This run uses the ASAP7 PDK with modified .lib files. The gates' delay, capacitance and power values were changed, so the results differ from those of the original ASAP7. The other PDK files (.lef, .gds, wire RC) are unchanged.

`src/rtl/prince_inv_slayer_serial.sv`:
```
// Serial PRINCE inverse S-layer: accepts one 64-bit state, substitutes NPC
// nibbles per cycle, then holds the result until the consumer takes it.
module prince_inv_slayer_serial #(
    parameter int NPC = 4
) (
    input  logic        clk,
    input  logic        rst_n,
    input  logic        in_valid,
    output logic        in_ready,
    input  logic [63:0] data_in,
    output logic        out_valid,
    input  logic        out_ready,
    output logic [63:0] data_out,
    output logic        busy
);
    localparam int NG = 16 / NPC;
    localparam int CW = (NPC == 16) ? 1 : $clog2(NG);
    localparam logic [CW-1:0] LAST_GRP = CW'(NG - 1);

    typedef enum logic [1:0] {
        IDLE = 2'd0,
        BUSY = 2'd1,
        DONE = 2'd2
    } state_t;

    state_t        state_reg, state_next;
    logic [CW-1:0] cnt_reg, cnt_next;
    logic [63:0]   work_reg, work_next;
    logic [63:0]   work_sub;
    logic          accept;
    logic          last_grp;

    function automatic logic [3:0] inv_sbox(input logic [3:0] x);
        case (x)
            4'h0:    inv_sbox = 4'hB;
            4'h1:    inv_sbox = 4'h7;
            4'h2:    inv_sbox = 4'h3;
            4'h3:    inv_sbox = 4'h2;
            4'h4:    inv_sbox = 4'hF;
            4'h5:    inv_sbox = 4'hD;
            4'h6:    inv_sbox = 4'h8;
            4'h7:    inv_sbox = 4'h9;
            4'h8:    inv_sbox = 4'hA;
            4'h9:    inv_sbox = 4'h6;
            4'hA:    inv_sbox = 4'h4;
            4'hB:    inv_sbox = 4'h0;
            4'hC:    inv_sbox = 4'h5;
            4'hD:    inv_sbox = 4'hE;
            4'hE:    inv_sbox = 4'hC;
            default: inv_sbox = 4'h1;
        endcase
    endfunction

    assign accept   = in_valid && (state_reg == IDLE);
    assign last_grp = (cnt_reg == LAST_GRP);

    // Each nibble is substituted only while the counter points at its group.
    genvar gi;
    generate
        for (gi = 0; gi < 16; gi++) begin : g_nib
            localparam logic [CW-1:0] GRP = CW'(gi / NPC);
            assign work_sub[4*gi +: 4] = (cnt_reg == GRP) ? inv_sbox(work_reg[4*gi +: 4])
                                                          : work_reg[4*gi +: 4];
        end
    endgenerate

    always_ff @(posedge clk or negedge rst_n) begin
        if (!rst_n) begin
            state_reg <= IDLE;
        end else begin
            state_reg <= state_next;
        end
    end

    always_comb begin
        state_next = state_reg;
        case (state_reg)
            IDLE:    if (in_valid)  state_next = BUSY;
            BUSY:    if (last_grp)  state_next = DONE;
            DONE:    if (out_ready) state_next = IDLE;
            default: state_next = IDLE;
        endcase
    end

    always_comb begin
        in_ready  = (state_reg == IDLE);
        out_valid = (state_reg == DONE);
        busy      = (state_reg == BUSY);
    end

    always_ff @(posedge clk or negedge rst_n) begin
        if (!rst_n) begin
            cnt_reg  <= '0;
            work_reg <= '0;
        end else begin
            cnt_reg  <= cnt_next;
            work_reg <= work_next;
        end
    end

    // Counter saturates on the final group so it never wraps.
    always_comb begin
        cnt_next  = cnt_reg;
        work_next = work_reg;
        if (accept) begin
            work_next = data_in;
            cnt_next  = '0;
        end else if (state_reg == BUSY) begin
            work_next = work_sub;
            if (!last_grp) begin
                cnt_next = cnt_reg + CW'(1);
            end
        end
    end

    assign data_out = work_reg;

endmodule

```
`config.mk`:
```
export PLATFORM = asap7
export DESIGN_NAME = prince_inv_slayer_serial
export DESIGN_NICKNAME = d
export VERILOG_FILES = /design/src/rtl/prince_inv_slayer_serial.sv
export SDC_FILE = /design/constraint.sdc
export NUM_CORES = 1
export LEC_CHECK = 0
export BUFFER_PORTS_ARGS = -buffer_cell BUFx2_ASAP7_75t_R
export CORE_MARGIN = 1.5
export CORE_UTILIZATION = 50
export CORNER = WC
export CTS_BUF_LIST = BUFx2_ASAP7_75t_R BUFx4_ASAP7_75t_R BUFx8_ASAP7_75t_R
export DETAILED_ROUTE_END_ITERATION = 8
export GPL_ROUTABILITY_DRIVEN = 0
export PLACE_DENSITY = 0.75
export SKIP_LAST_GASP = 1
export SLEW_MARGIN = 10
export SYNTH_ARGS = -nofsm -noshare
export SYNTH_HDL_FRONTEND = slang
export SYNTH_SLANG_ARGS = --single-unit
export WC_NLDM_LIB_FILES = /design/modified/asap7sc7p5t_AO_RVT_SS_nldm_211120.lib /design/modified/asap7sc7p5t_INVBUF_RVT_SS_nldm_220122.lib /design/modified/asap7sc7p5t_OA_RVT_SS_nldm_211120.lib /design/modified/asap7sc7p5t_SIMPLE_RVT_SS_nldm_211120.lib /design/modified/asap7sc7p5t_SEQ_RVT_SS_nldm_220123.lib
```
`constraint.sdc`:
```
# times in ps, capacitances in fF
create_clock -name clk -period 527 [get_ports clk]
set_clock_uncertainty 15 [all_clocks]
set_input_delay 0 -clock clk [delete_from_list [all_inputs] [get_ports clk]]
set_output_delay 0 -clock clk [all_outputs]
set_load 1 [all_outputs]
```
`asap7_excerpts/config.mk`:
```
# From asap7/config.mk (excerpt)
# The design's config.mk overrides what is set with ?=.
export DONT_USE_CELLS          = *x1p*_ASAP7* *xp*_ASAP7*
export DONT_USE_CELLS          += SDF* ICG*
export IO_PLACER_H             ?= M4
export IO_PLACER_V             ?= M5
export MIN_ROUTING_LAYER       ?= M2
export MIN_CLK_ROUTING_LAYER   ?= M4
export MAX_ROUTING_LAYER       ?= M7
```
`asap7_excerpts/tech.lef`:
```
# From asap7/lef/asap7_tech_1x_201209.lef (excerpt)
LAYER M1
  TYPE ROUTING ;
  DIRECTION VERTICAL ;
  PITCH 0.036 ;
  WIDTH 0.018 ;
END M1
LAYER M2
  TYPE ROUTING ;
  DIRECTION HORIZONTAL ;
  WIDTH 0.018 ;
  PITCH 0.045 0.036 ;
END M2
LAYER M3
  TYPE ROUTING ;
  DIRECTION VERTICAL ;
  PITCH 0.036 ;
  WIDTH 0.018 ;
END M3
LAYER M4
  TYPE ROUTING ;
  DIRECTION HORIZONTAL ;
  PITCH 0.048 ;
  WIDTH 0.024 ;
END M4
LAYER M5
  TYPE ROUTING ;
  DIRECTION VERTICAL ;
  PITCH 0.048 ;
  WIDTH 0.024 ;
END M5
LAYER M6
  TYPE ROUTING ;
  DIRECTION HORIZONTAL ;
  PITCH 0.064 ;
  WIDTH 0.032 ;
END M6
LAYER M7
  TYPE ROUTING ;
  DIRECTION VERTICAL ;
  PITCH 0.064 ;
  WIDTH 0.032 ;
  TYPE ROUTING ;
  DIRECTION VERTICAL ;
END M7
# From asap7/lef/asap7sc7p5t_28_R_1x_220121a.lef (excerpt)
SITE asap7sc7p5t
  CLASS CORE ;
  SIZE 0.054 BY 0.270 ;
END asap7sc7p5t
```
`asap7_excerpts/setRC.tcl`:
```
# From asap7/setRC.tcl (excerpt)
# Resistance in kohm and capacitance in fF, per um of wire. Final timing uses extracted values instead.
set_layer_rc -layer M2 -resistance 4.62311E-02 -capacitance 1.84542E-01
set_layer_rc -layer M3 -resistance 3.63251E-02 -capacitance 1.53955E-01
set_layer_rc -layer M4 -resistance 2.03083E-02 -capacitance 1.89434E-01
set_layer_rc -layer M5 -resistance 1.93005E-02 -capacitance 1.71593E-01
set_layer_rc -layer M6 -resistance 1.18619E-02 -capacitance 1.76146E-01
set_layer_rc -layer M7 -resistance 1.25311E-02 -capacitance 1.47030E-01
set_wire_rc -signal -resistance 3.23151E-02 -capacitance 1.73323E-01
set_wire_rc -clock -resistance 5.13971E-02 -capacitance 1.44549E-01
```
`asap7_excerpts/modified/cells.lib`:
```
/* modified .lib (not the original values) */
/* An excerpt, not the whole library; the values are the modified ones that the flow read. It holds,
   for a selection of cell families, the type with the most instances after synthesis. Some cells of
   the worst setup path after layout are included. Delay tables are given for some arcs of that
   path, cut to the rows and columns near its slews and loads. Where several tables fit an arc's
   edges, the slowest sets its delay; tables that set no delay on this path are left out. The other
   tables are samples, cut to their first index points. All files have the units and conditions of
   the first. Everything else is left out. */
/* /design/modified/asap7sc7p5t_AO_RVT_SS_nldm_211120.lib (modified) */
library (asap7sc7p5t_AO_RVT_SS_nldm_211120) {
  delay_model : table_lookup;
  capacitive_load_unit (1,ff);
  leakage_power_unit : "1pW";
  time_unit : "1ps";
  voltage_unit : "1V";
  nom_voltage : 0.63;
  lu_table_template (delay_template_7x7_x1) {
    variable_1 : input_net_transition;
    variable_2 : total_output_net_capacitance;
  }
  cell (AO21x1_ASAP7_75t_R) {
    area : 0.08748;
    leakage_power () {
      value : 2600.78;
    }
    pin (Y) {
      direction : output;
      function : "(A1 * A2) + (B)";
    }
    pin (A1) {
      direction : input;
      capacitance : 0.42704;
      rise_capacitance : 0.42704;
      fall_capacitance : 0.42086;
    }
    pin (A2) {
      direction : input;
      capacitance : 0.438449;
      rise_capacitance : 0.438252;
      fall_capacitance : 0.438449;
    }
    pin (B) {
      direction : input;
      capacitance : 0.439187;
      rise_capacitance : 0.436033;
      fall_capacitance : 0.439187;
    }
  }
  cell (AO32x1_ASAP7_75t_R) {
    area : 0.11664;
    pin (Y) {
      direction : output;
      function : "(A1 * A2 * A3) + (B1 * B2)";
      timing () {
        related_pin : "B2";
        timing_sense : positive_unate;
        timing_type : combinational;
        when : "(A1 * A2 * !A3 * B1)";
        cell_rise (delay_template_7x7_x1) {
          index_1 ("5, 10, 20");
          index_2 ("0.72, 1.44, 2.88");
          values ( \
            "32.7367, 38.8593, 49.3382", \
            "34.0335, 40.1448, 50.6136", \
            "36.5192, 42.6376, 53.1102" \
          );
        }
      }
    }
    pin (A1) {
      direction : input;
      capacitance : 0.387592;
      rise_capacitance : 0.385208;
      fall_capacitance : 0.387592;
    }
    pin (A2) {
      direction : input;
      capacitance : 0.317769;
      rise_capacitance : 0.317769;
      fall_capacitance : 0.315543;
    }
    pin (A3) {
      direction : input;
      capacitance : 0.357858;
      rise_capacitance : 0.357858;
      fall_capacitance : 0.354687;
    }
    pin (B1) {
      direction : input;
      capacitance : 0.344775;
      rise_capacitance : 0.344775;
      fall_capacitance : 0.34458;
    }
    pin (B2) {
      direction : input;
      capacitance : 0.309668;
      rise_capacitance : 0.309668;
      fall_capacitance : 0.30619;
    }
  }
}
/* /design/modified/asap7sc7p5t_INVBUF_RVT_SS_nldm_220122.lib (modified) */
library (asap7sc7p5t_INVBUF_RVT_SS_nldm_211120) {
  lu_table_template (delay_template_7x7_x1) {
    variable_1 : input_net_transition;
    variable_2 : total_output_net_capacitance;
  }
  power_lut_template (power_template_7x7_x1) {
    variable_1 : input_transition_time;
    variable_2 : total_output_net_capacitance;
  }
  cell (BUFx2_ASAP7_75t_R) {
    area : 0.0729;
    leakage_power () {
      value : 1923.62;
    }
    pin (Y) {
      direction : output;
      function : "A";
      timing () {
        related_pin : "A";
        timing_sense : positive_unate;
        timing_type : combinational;
        cell_rise (delay_template_7x7_x1) {
          index_1 ("10, 20, 40");
          index_2 ("1.44, 2.88, 5.76");
          values ( \
            "25.7781, 30.9931, 40.3631", \
            "29.2991, 34.467, 43.9431", \
            "35.968, 41.156, 50.6409" \
          );
        }
      }
      internal_power () {
        related_pin : "A";
        rise_power (power_template_7x7_x1) {
          index_1 ("5, 10");
          index_2 ("1.44, 2.88, 5.76");
          values ( \
            "0.197185, 0.206166, 0.213195", \
            "0.194459, 0.203139, 0.210243" \
          );
        }
      }
    }
    pin (A) {
      direction : input;
      capacitance : 0.390005;
      rise_capacitance : 0.390005;
      fall_capacitance : 0.389909;
    }
  }
  cell (BUFx6f_ASAP7_75t_R) {
    area : 0.1458;
    pin (Y) {
      direction : output;
      function : "A";
      timing () {
        related_pin : "A";
        timing_sense : positive_unate;
        timing_type : combinational;
        cell_rise (delay_template_7x7_x1) {
          index_1 ("80, 160, 320");
          index_2 ("11.52, 23.04");
          values ( \
            "51.6907, 64.1796", \
            "65.0346, 77.5631", \
            "83.263, 95.9445" \
          );
        }
      }
    }
    pin (A) {
      direction : input;
      capacitance : 0.861815;
      rise_capacitance : 0.861815;
      fall_capacitance : 0.860875;
    }
  }
  cell (INVx1_ASAP7_75t_R) {
    area : 0.04374;
    leakage_power () {
      value : 1074.88;
    }
    pin (Y) {
      direction : output;
      function : "!A";
      timing () {
        related_pin : "A";
        timing_sense : negative_unate;
        timing_type : combinational;
        cell_rise (delay_template_7x7_x1) {
          index_1 ("5, 10, 20");
          index_2 ("0.72, 1.44");
          values ( \
            "7.55138, 11.1137", \
            "8.89618, 12.4831", \
            "11.5596, 15.2219" \
          );
        }
      }
    }
    pin (A) {
      direction : input;
      capacitance : 0.555615;
      rise_capacitance : 0.555615;
      fall_capacitance : 0.554988;
    }
  }
}
/* /design/modified/asap7sc7p5t_OA_RVT_SS_nldm_211120.lib (modified) */
library (asap7sc7p5t_OA_RVT_SS_nldm_211120) {
  lu_table_template (delay_template_7x7_x1) {
    variable_1 : input_net_transition;
    variable_2 : total_output_net_capacitance;
  }
  power_lut_template (power_template_7x7_x1) {
    variable_1 : input_transition_time;
    variable_2 : total_output_net_capacitance;
  }
  cell (OA211x2_ASAP7_75t_R) {
    area : 0.11664;
    leakage_power () {
      value : 3636.45;
    }
    pin (Y) {
      direction : output;
      function : "(A1 * B * C) + (A2 * B * C)";
      internal_power () {
        related_pin : "C";
        when : "(!A1 * A2 * B)";
        rise_power (power_template_7x7_x1) {
          index_1 ("5, 10");
          index_2 ("1.44, 2.88, 5.76");
          values ( \
            "0.273988, 0.281168, 0.291376", \
            "0.272699, 0.2799, 0.290204" \
          );
        }
      }
    }
    pin (A1) {
      direction : input;
      capacitance : 0.371065;
      rise_capacitance : 0.369044;
      fall_capacitance : 0.371065;
    }
    pin (A2) {
      direction : input;
      capacitance : 0.39475;
      rise_capacitance : 0.39475;
      fall_capacitance : 0.394381;
    }
    pin (B) {
      direction : input;
      capacitance : 0.299252;
      rise_capacitance : 0.299252;
      fall_capacitance : 0.295147;
    }
    pin (C) {
      direction : input;
      capacitance : 0.307628;
      rise_capacitance : 0.307628;
      fall_capacitance : 0.301981;
    }
  }
  cell (OA21x2_ASAP7_75t_R) {
    area : 0.10206;
    pin (Y) {
      direction : output;
      function : "(A1 * B) + (A2 * B)";
      timing () {
        related_pin : "A1";
        timing_sense : positive_unate;
        timing_type : combinational;
        cell_rise (delay_template_7x7_x1) {
          index_1 ("20, 40, 80");
          index_2 ("1.44, 2.88");
          values ( \
            "26.0337, 30.3128", \
            "30.8744, 35.1384", \
            "38.565, 42.9118" \
          );
        }
      }
    }
    pin (A1) {
      direction : input;
      capacitance : 0.420664;
      rise_capacitance : 0.416831;
      fall_capacitance : 0.420664;
    }
    pin (A2) {
      direction : input;
      capacitance : 0.445198;
      rise_capacitance : 0.445198;
      fall_capacitance : 0.444559;
    }
    pin (B) {
      direction : input;
      capacitance : 0.435919;
      rise_capacitance : 0.435919;
      fall_capacitance : 0.430949;
    }
  }
}
/* /design/modified/asap7sc7p5t_SIMPLE_RVT_SS_nldm_211120.lib (modified) */
library (asap7sc7p5t_SIMPLE_RVT_SS_nldm_211120) {
  lu_table_template (delay_template_7x7_x1) {
    variable_1 : input_net_transition;
    variable_2 : total_output_net_capacitance;
  }
  cell (AND2x2_ASAP7_75t_R) {
    area : 0.08748;
    leakage_power () {
      value : 2258.46;
    }
    pin (Y) {
      direction : output;
      function : "(A * B)";
    }
    pin (A) {
      direction : input;
      capacitance : 0.375897;
      rise_capacitance : 0.375897;
      fall_capacitance : 0.367209;
    }
    pin (B) {
      direction : input;
      capacitance : 0.411926;
      rise_capacitance : 0.411506;
      fall_capacitance : 0.411926;
    }
  }
  cell (AND3x1_ASAP7_75t_R) {
    area : 0.08748;
    pin (Y) {
      direction : output;
      function : "(A * B * C)";
      timing () {
        related_pin : "A";
        timing_sense : positive_unate;
        timing_type : combinational;
        cell_rise (delay_template_7x7_x1) {
          index_1 ("80, 160");
          index_2 ("5.76, 11.52");
          values ( \
            "71.2344, 101.649", \
            "82.1952, 112.873" \
          );
        }
      }
    }
    pin (A) {
      direction : input;
      capacitance : 0.460881;
      rise_capacitance : 0.459519;
      fall_capacitance : 0.460881;
    }
    pin (B) {
      direction : input;
      capacitance : 0.429352;
      rise_capacitance : 0.429352;
      fall_capacitance : 0.421667;
    }
    pin (C) {
      direction : input;
      capacitance : 0.428688;
      rise_capacitance : 0.428688;
      fall_capacitance : 0.419518;
    }
  }
  cell (NAND2x1_ASAP7_75t_R) {
    area : 0.08748;
    leakage_power () {
      value : 1009.7;
    }
    pin (Y) {
      direction : output;
      function : "(!A) + (!B)";
      timing () {
        related_pin : "A";
        timing_sense : negative_unate;
        timing_type : combinational;
        cell_rise (delay_template_7x7_x1) {
          index_1 ("5, 10, 20");
          index_2 ("0.72, 1.44, 2.88");
          values ( \
            "12.9827, 17.0994, 25.1592", \
            "14.4088, 18.5608, 26.6541", \
            "17.4771, 21.6039, 29.6974" \
          );
        }
      }
    }
    pin (A) {
      direction : input;
      capacitance : 0.841658;
      rise_capacitance : 0.841658;
      fall_capacitance : 0.812102;
    }
    pin (B) {
      direction : input;
      capacitance : 0.841244;
      rise_capacitance : 0.84116;
      fall_capacitance : 0.841244;
    }
  }
  cell (NOR2x1_ASAP7_75t_R) {
    area : 0.08748;
    leakage_power () {
      value : 1907.07;
    }
    pin (Y) {
      direction : output;
      function : "(!A * !B)";
      timing () {
        related_pin : "A";
        timing_sense : negative_unate;
        timing_type : combinational;
        cell_rise (delay_template_7x7_x1) {
          index_1 ("5, 10, 20");
          index_2 ("0.72, 1.44, 2.88");
          values ( \
            "15.3392, 20.4543, 30.5729", \
            "17.1345, 22.2875, 32.4477", \
            "20.2424, 25.434, 35.6559" \
          );
        }
      }
    }
    pin (A) {
      direction : input;
      capacitance : 0.639339;
      rise_capacitance : 0.620903;
      fall_capacitance : 0.639339;
    }
    pin (B) {
      direction : input;
      capacitance : 0.649845;
      rise_capacitance : 0.649845;
      fall_capacitance : 0.648673;
    }
  }
  cell (OR3x1_ASAP7_75t_R) {
    area : 0.08748;
    leakage_power () {
      value : 1514.19;
    }
    pin (Y) {
      direction : output;
      function : "(A) + (B) + (C)";
      timing () {
        related_pin : "A";
        timing_sense : positive_unate;
        timing_type : combinational;
        cell_rise (delay_template_7x7_x1) {
          index_1 ("5, 10, 20");
          index_2 ("0.72, 1.44, 2.88");
          values ( \
            "13.8606, 17.3719, 24.1005", \
            "15.1171, 18.6458, 25.406", \
            "17.623, 21.1329, 27.8163" \
          );
        }
      }
    }
    pin (A) {
      direction : input;
      capacitance : 0.510736;
      rise_capacitance : 0.510736;
      fall_capacitance : 0.510048;
    }
    pin (B) {
      direction : input;
      capacitance : 0.47514;
      rise_capacitance : 0.469007;
      fall_capacitance : 0.47514;
    }
    pin (C) {
      direction : input;
      capacitance : 0.475624;
      rise_capacitance : 0.467316;
      fall_capacitance : 0.475624;
    }
  }
  cell (TIEHIx1_ASAP7_75t_R) {
    area : 0.04374;
    leakage_power () {
      value : 1.11723;
    }
    pin (H) {
      direction : output;
      function : "1";
    }
  }
  cell (XNOR2x2_ASAP7_75t_R) {
    area : 0.16038;
    leakage_power () {
      value : 6330.32;
    }
    pin (Y) {
      direction : output;
      function : "(A * B) + (!A * !B)";
      timing () {
        related_pin : "A";
        timing_sense : positive_unate;
        timing_type : combinational;
        when : "B";
        cell_rise (delay_template_7x7_x1) {
          index_1 ("5, 10, 20");
          index_2 ("1.44, 2.88");
          values ( \
            "33.5149, 39.7001", \
            "34.9058, 41.0932", \
            "37.6472, 43.8232" \
          );
        }
      }
    }
    pin (A) {
      direction : input;
      capacitance : 0.793928;
      rise_capacitance : 0.793212;
      fall_capacitance : 0.793928;
    }
    pin (B) {
      direction : input;
      capacitance : 0.755736;
      rise_capacitance : 0.755736;
      fall_capacitance : 0.68081;
    }
  }
}
/* /design/modified/asap7sc7p5t_SEQ_RVT_SS_nldm_220123.lib (modified) */
library (asap7sc7p5t_SEQ_RVT_SS_nldm_220123) {
  lu_table_template (delay_template_7x7) {
    variable_1 : input_net_transition;
    variable_2 : total_output_net_capacitance;
  }
  power_lut_template (passive_power_template_7x1) {
    variable_1 : input_transition_time;
  }
  cell (DFFASRHQNx1_ASAP7_75t_R) {
    area : 0.37908;
    leakage_power () {
      value : 4605.05;
    }
    pin (QN) {
      direction : output;
      function : "IQN";
      timing () {
        related_pin : "CLK";
        timing_sense : non_unate;
        timing_type : rising_edge;
        cell_rise (delay_template_7x7) {
          index_1 ("10, 20, 40, 80");
          index_2 ("5.76, 11.52");
          values ( \
            "82.4099, 108.791", \
            "84.9449, 111.323", \
            "89.6553, 116.076", \
            "97.0686, 123.483" \
          );
        }
      }
    }
    pin (CLK) {
      direction : input;
      capacitance : 0.377564;
      rise_capacitance : 0.377564;
      fall_capacitance : 0.377055;
      internal_power () {
        when : "(!D * !RESETN * !SETN * !QN)";
        rise_power (passive_power_template_7x1) {
          index_1 ("5, 10, 20");
          values ( \
            "0.231372, 0.229659, 0.226945" \
          );
        }
      }
    }
    pin (D) {
      direction : input;
      capacitance : 0.459196;
      rise_capacitance : 0.459196;
      fall_capacitance : 0.453873;
    }
    pin (RESETN) {
      direction : input;
      capacitance : 0.612502;
      rise_capacitance : 0.612502;
      fall_capacitance : 0.609927;
    }
    pin (SETN) {
      direction : input;
      capacitance : 0.892977;
      rise_capacitance : 0.892977;
      fall_capacitance : 0.892533;
    }
    ff (IQN,IQNN) {
      clear : "!SETN";
      clocked_on : "CLK";
      next_state : "!D";
      preset : "!RESETN";
    }
  }
}
```
The following results are with the modified .lib, not the original.
==> Word-level counts from Yosys, hierarchy flattened <==
Memories as Yosys holds them, arrays and structs flattened.
Cells that the tools add are included.
{ "totals": {"output_inout_bits": 67, "regBits": 68, "mem_count": 16, "input_bits": 68, "wordCells": 71, "romBits": 1024} }
{ "mem_list": {"columns": ["memory", "words", "word_bits", "rd", "rd_ports_with_merged_regs", "write_ports", "line_no", "source"], "rows": [
  ["(name not given)", 16, 4, 1, 0, 0, "34", "case (x)"],
  ["(name not given)", 16, 4, 1, 0, 0, "34", null],
  ["(name not given)", 16, 4, 1, 0, 0, "34", null],
  ["(name not given)", 16, 4, 1, 0, 0, "34", null],
  ["(name not given)", 16, 4, 1, 0, 0, "34", null],
  ["(name not given)", 16, 4, 1, 0, 0, "34", null],
  ["+10 memories", null, null, null, null, null, null, null]
]} }
{ "classes": {"add_sub_neg": 1, "n_reduce_logical": 14, "n_eq_ne": 9, "muxes": 25} }
{ "ops": {"columns": ["cell", "n"], "rows": [
  ["$mux 64", 2],
  ["$mux 4", 16],
  ["$mux 2", 6],
  ["$reduce_and 2->1", 5],
  ["$reduce_bool 2->1", 5],
  ["$eq 2x2->1 const B", 3],
  ["$pmux 2 s3", 1],
  ["$eq 2x1->1 const B", 2],
  ["$logic_not 2->1", 2],
  ["$ne 2x1->1 const B", 2],
  ["$ne 2x2->1 const B", 2],
  ["$reduce_and 3->1", 1],
  ["$add 2x1->2 const B", 1],
  ["$logic_and 1x1->1", 1]
]} }

==> Logic depth before layout (Yosys ltp) <==
{ "depth": {"depth_word": 4, "mapped_depth": 7, "mapped_depth_nobuf": 4} }

==> Worst setup path before layout <==
No wires, ideal clock.
{ "synth_timing": {"kind": "register to register", "start": "reg state_reg[0]", "end": "reg work_reg[25] (netlist: data_out[25])", "path_buffers": 3, "arrival_ps": 275.6, "period_less_slack_ps": 312.9, "required_time_ps": 489.7, "path_stages_with_launch": 8, "setup_slack_ps": 214.1, "setup_ps": 22.3, "path_cell_list": "DFFASRHQNx1 BUFx12f INVx4 AND4x1 BUFx3 OA21x2 AO32x1 BUFx3"} }
{ "synth_between": {"elab_chain_len": 4, "word_cells_on_any_way": 7, "classes_between": "eq/ne (1); mux (1); reduce/logical (5)"} }
{ "synth_rtl": {"columns": ["element", "line_no", "source"], "rows": [
  ["start, declared", "26", "state_t state_reg, state_next;"],
  ["start signal, assigned", "71", "state_reg <= state_next;"],
  ["$logic_not 2->1", "54", "assign accept = in_valid && (state_reg == IDLE);"],
  ["$logic_and 1x1->1", "54", null],
  ["$reduce_bool 2->1 (no line)", null, null],
  ["$reduce_and 2->1 (no line)", null, null],
  ["end signal, assigned", "97", "work_reg <= work_next;"],
  ["end, declared", "28", "logic [63:0] work_reg, work_next;"]
]} }
Parallel ways exist; a longest one is shown, timed or not.
A chain may end at the register's enable or synchronous reset.

==> Final worst setup path <==
{ "layout_timing": {"start": "reg state_reg[0]", "end": "reg work_reg[41] (netlist: data_out[41])"} }
The elaborated chain is that of the path after synthesis.

==> Cells and area after synthesis, for the excerpt's cell types <==
{ "synth_cell_usage": {"columns": ["lib_cell", "n", "total_area_um2"], "rows": [
  ["INVx1", 84, 3.674],
  ["DFFASRHQNx1", 68, 25.777],
  ["BUFx2", 62, 4.520],
  ["OA211x2", 56, 6.532],
  ["AO21x1", 49, 4.287],
  ["OA21x2", 41, 4.184],
  ["OR3x1", 33, 2.887],
  ["NAND2x1", 26, 2.274],
  ["NOR2x1", 21, 1.837],
  ["AND2x2", 19, 1.662],
  ["AND3x1", 16, 1.400],
  ["AO32x1", 10, 1.166],
  ["BUFx6f", 5, 0.729],
  ["XNOR2x2", 3, 0.481],
  ["TIEHIx1", 1, 0.044],
  ["other types (22)", 124, 15.382],
  ["all cells", 618, 76.837]
]} }

==> Slew, load and delay along the final worst setup path <==
Loads are pin plus wire capacitance. Wire resistance can move a delay away from a plain table lookup.
{ "layout_path_start": {"kind": "register to register", "launch_clock_arrival_ps": 85.7} }
{ "layout_path_arcs": {"columns": ["lib_cell", "arc", "edge_in_out", "wire_delay_in_ps", "in_slew_ps", "fanout", "load_fF", "arc_delay_ps", "out_arrival_ps"], "rows": [
  ["DFFASRHQNx1", "CLK -> QN", "rise -> rise", 0.0, 34.6, 10, 7.88, 97.7, 183.4],
  ["AND3x1", "A -> Y", "rise -> rise", 1.0, 91.6, 13, 9.66, 92.5, 276.8],
  ["BUFx6f", "A -> Y", "rise -> rise", 0.9, 124.5, 29, 19.86, 61.7, 339.4],
  ["OA21x2", "A1 -> Y", "rise -> rise", 8.3, 65.4, 1, 0.67, 33.4, 381.2],
  ["AO32x1", "B2 -> Y", "rise -> rise", 0.1, 12.9, 1, 0.61, 33.8, 415.1],
  ["BUFx2", "A -> Y", "rise -> rise", 0.1, 20.6, 1, 0.59, 26.4, 441.5]
]} }
{ "layout_capture": {"arrival_ps": 441.6, "required_time_ps": 581.1, "setup_slack_ps": 139.6} }

The following results are with the modified .lib, not the original.
==> impl_metrics.json <==
{
  "insertion_delay_ps": 89,
  "synth_cells": 618,
  "synth_compound_area_share_pct": 31.9,
  "r2r_setup_slack_ps": 140,
  "end_kind": "flip-flop",
  "drt-total-wl_mm": 1.97,
  "min_period_over_period_pct": 73.5,
  "path_class": "flip-flop to flip-flop",
  "syn_area_per_cell_um2": 0.124,
  "grt_usage_pct": 9.69,
  "pwr-share-comb_pct": 69.1,
  "h-tree-depth": 3,
  "clock_path_buffers": 2,
  "fillCellCount": 760,
  "peakVddDrop_v": 0.00330,
  "p_leak_nw": 1230,
  "most-common-layout-cells": "BUFx2 (331), INVx1 (84), DFFASRHQNx1 (68), TIEHIx1 (68), OA211x2 (56)",
  "remaining_drc_errors": 0,
  "cts.clk_slew.worst_paths_ps": 37,
  "period_needed_ps": 387,
  "syn-cell-area_um2": 76.8,
  "yosys.area_share.simple_pct": 17.9,
  "cts-buffers-inserted": 9,
  "drive_gt1_share_pct": 54.3,
  "overflow": 0,
  "firstDrtPassIters": 4,
  "synth_cell_types": 37,
  "vias": 7139,
  "largest_reg_flops": 64,
  "clkPwrFrac_pct": 6.4,
  "relSlewSlack_pct": 57.3,
  "routed_via_density": 6.91,
  "die-area_um2": 237,
  "setup_viol": 0,
  "diodes": 0,
  "slew_viol_final": 0,
  "num_rows": 45,
  "die_w_um": 15.4,
  "area_growth_pct": 31.5,
  "layout_commonest_cell": "BUFx2",
  "pre_cts_ws_ps": 168,
  "ys_seq_area_share_pct": 33.5,
  "synth_fa_ha_area_share_pct": 0,
  "cts_tree": "done",
  "hp-class": "primary input to flip-flop",
  "finalSetupTns_ps": 0,
  "synth_xor_area_share_pct": 1.25,
  "grt_first_pass_wirelength_mm": 3.12,
  "initial_core_util_pct": 51.1,
  "outcome": "completed",
  "ys.flop_type": "DFFASRHQNx1",
  "maxCapViolCount": 0,
  "fmax_mhz": 2580,
  "grt_setup_unrepaired": "no",
  "sequentialPowerShare_pct": 24.5,
  "drtAntennaViolNets": 0,
  "hold_viol_final": 0,
  "grt_start_max_net_pins": 69,
  "async_reset_ff_share_pct": 100,
  "tightestPinTransition_ps": 137,
  "p_int_mw": 0.968,
  "nNetsFinal": 1006,
  "yosysWarnings": 1,
  "crit_fanout": 29,
  "synth_comb_area_leader": "compound AO/OA/AOI/OAI gates",
  "grt_pass1_vias": 6550,
  "worstSetupStartpointType": "flip-flop",
  "drt_iter0_drc": 265,
  "worst_slack_ps": 140,
  "p_per_area_nw_per_um2": 13500,
  "required_ps": 581,
  "die_h_um": 15.4,
  "portBuffers": 134,
  "synth-seq-cells": 68,
  "arrival_ps": 442,
  "core_area_um2": 150,
  "netSwitchingFraction_pct": 29.1,
  "post_drt_wl_per_cell_um": 1.90,
  "cts_sinks": 68,
  "hpwl_mm": 1.31,
  "power.switching_mw": 0.397,
  "root_buffer": "BUFx4",
  "num_io_pins": 135
}
==> critical path, stage by stage (launching register included) <==
cell and delay, ps:
DFFASRHQNx1 98, AND3x1 92, BUFx6f 62, OA21x2 33, AO32x1 34, BUFx2 26
==> cells in the mapped netlist, types with 5 or more instances <==
master       number  area, µm²
AND2x2           19       1.66
AND3x1           16       1.40
AND4x1           11       1.12
AO21x1           49       4.29
AO221x1          12       1.75
AO222x2           7       1.22
AO32x1           10       1.17
AOI211x1         11       1.92
BUFx2            62       4.52
BUFx3            27       2.36
BUFx6f            5      0.729
DFFASRHQNx1      68       25.8
INVx1            84       3.67
NAND2x1          26       2.27
NOR2x1           21       1.84
OA211x2          56       6.53
OA21x2           41       4.18
OR2x2            19       1.66
OR3x1            33       2.89
OR4x1             6      0.612
==> power groups by stage <==
stage,Sequential (mW),Clock [mW],Combinational [mW]
6_report,0.334,0.0876,0.944
5_1_grt,0.340,0.0919,0.978
4_1_cts,0.331,0.0876,0.926
3_5_place_dp,0.334,0,0.828
3_3_place_gp,0.331,0,0.818
2_1_floorplan,0.284,0,0.882
==> cells by family (layout without fill, tap and decap cells) <==
kind of cell	count (synthesis)	count (layout)
other cells	1	68
buf+inv	182	440
flops	68	68
compound gates	208	208
xor+xnor	6	6
simple gates	153	153
==> area by class of cell <==
cell class | count | area [µm²] | area share, %
inverters | 86 | 3.82 | 3.78
clock inverters | 7 | 0.583 | 0.577
multi-input cells | 367 | 39.2 | 38.8
well taps | 90 | 2.62 | 2.60
flip-flops and latches | 68 | 25.8 | 25.5
tie cells | 68 | 2.97 | 2.94
clock buffers | 9 | 0.919 | 0.909
repair buffers | 338 | 25.1 | 24.9
==> timing repair <==
action,in CTS,in global routing
hold buffers,170,29
endpoints found under the hold margin,134,13
setup endpoints to repair,0,0
setup buffers,0,0
==> metal layers <==
| metal | part of all wire, % | wire length, µm | vias to the layer above | GRT usage [%] |
|---|---|---|---|---|
| M4 | 10 | 199 | 97 | 2.89 |
| M6 | 0 | 0 | 0 | 0 |
| M2 | 35 | 684 | 3816 | 21.1 |
| M5 | 4.3 | 84 | 2 | 2.94 |
| M7 | 0 | 0 | - | 0 |
| M1 | - | - | 2698 | - |
| M3 | 51 | 998 | 526 | 20.1 |
==> through the flow <==
stage	power (mW)	hold WS, ps	util (%)	instance area (µm²)	cells
floorplan	1.17	-34.2	-	79.8	685
global placement	1.15	22.4	56.5	84.9	818
detailed placement	1.16	21.6	56.5	84.9	818
CTS	1.34	-45.4	65.8	98.9	1004
global route	1.41	0.0147	67.2	101	1033
finish	1.37	1.68	67.2	101	1033
==> worst paths after layout <==
kind,cells after the start,end,start
max in group asynchronous,5,cnt_reg[0],rst_n
min in group asynchronous,5,data_out[28],rst_n
worst min-delay path,6,data_out[4],data_in[4]
worst min register to register,1,data_out[23],data_out[23]
worst max register to register,5,data_out[41],state_reg[0]
worst max-delay path,5,data_out[41],state_reg[0]
Note: power is estimated with default switching activity, not from simulation.
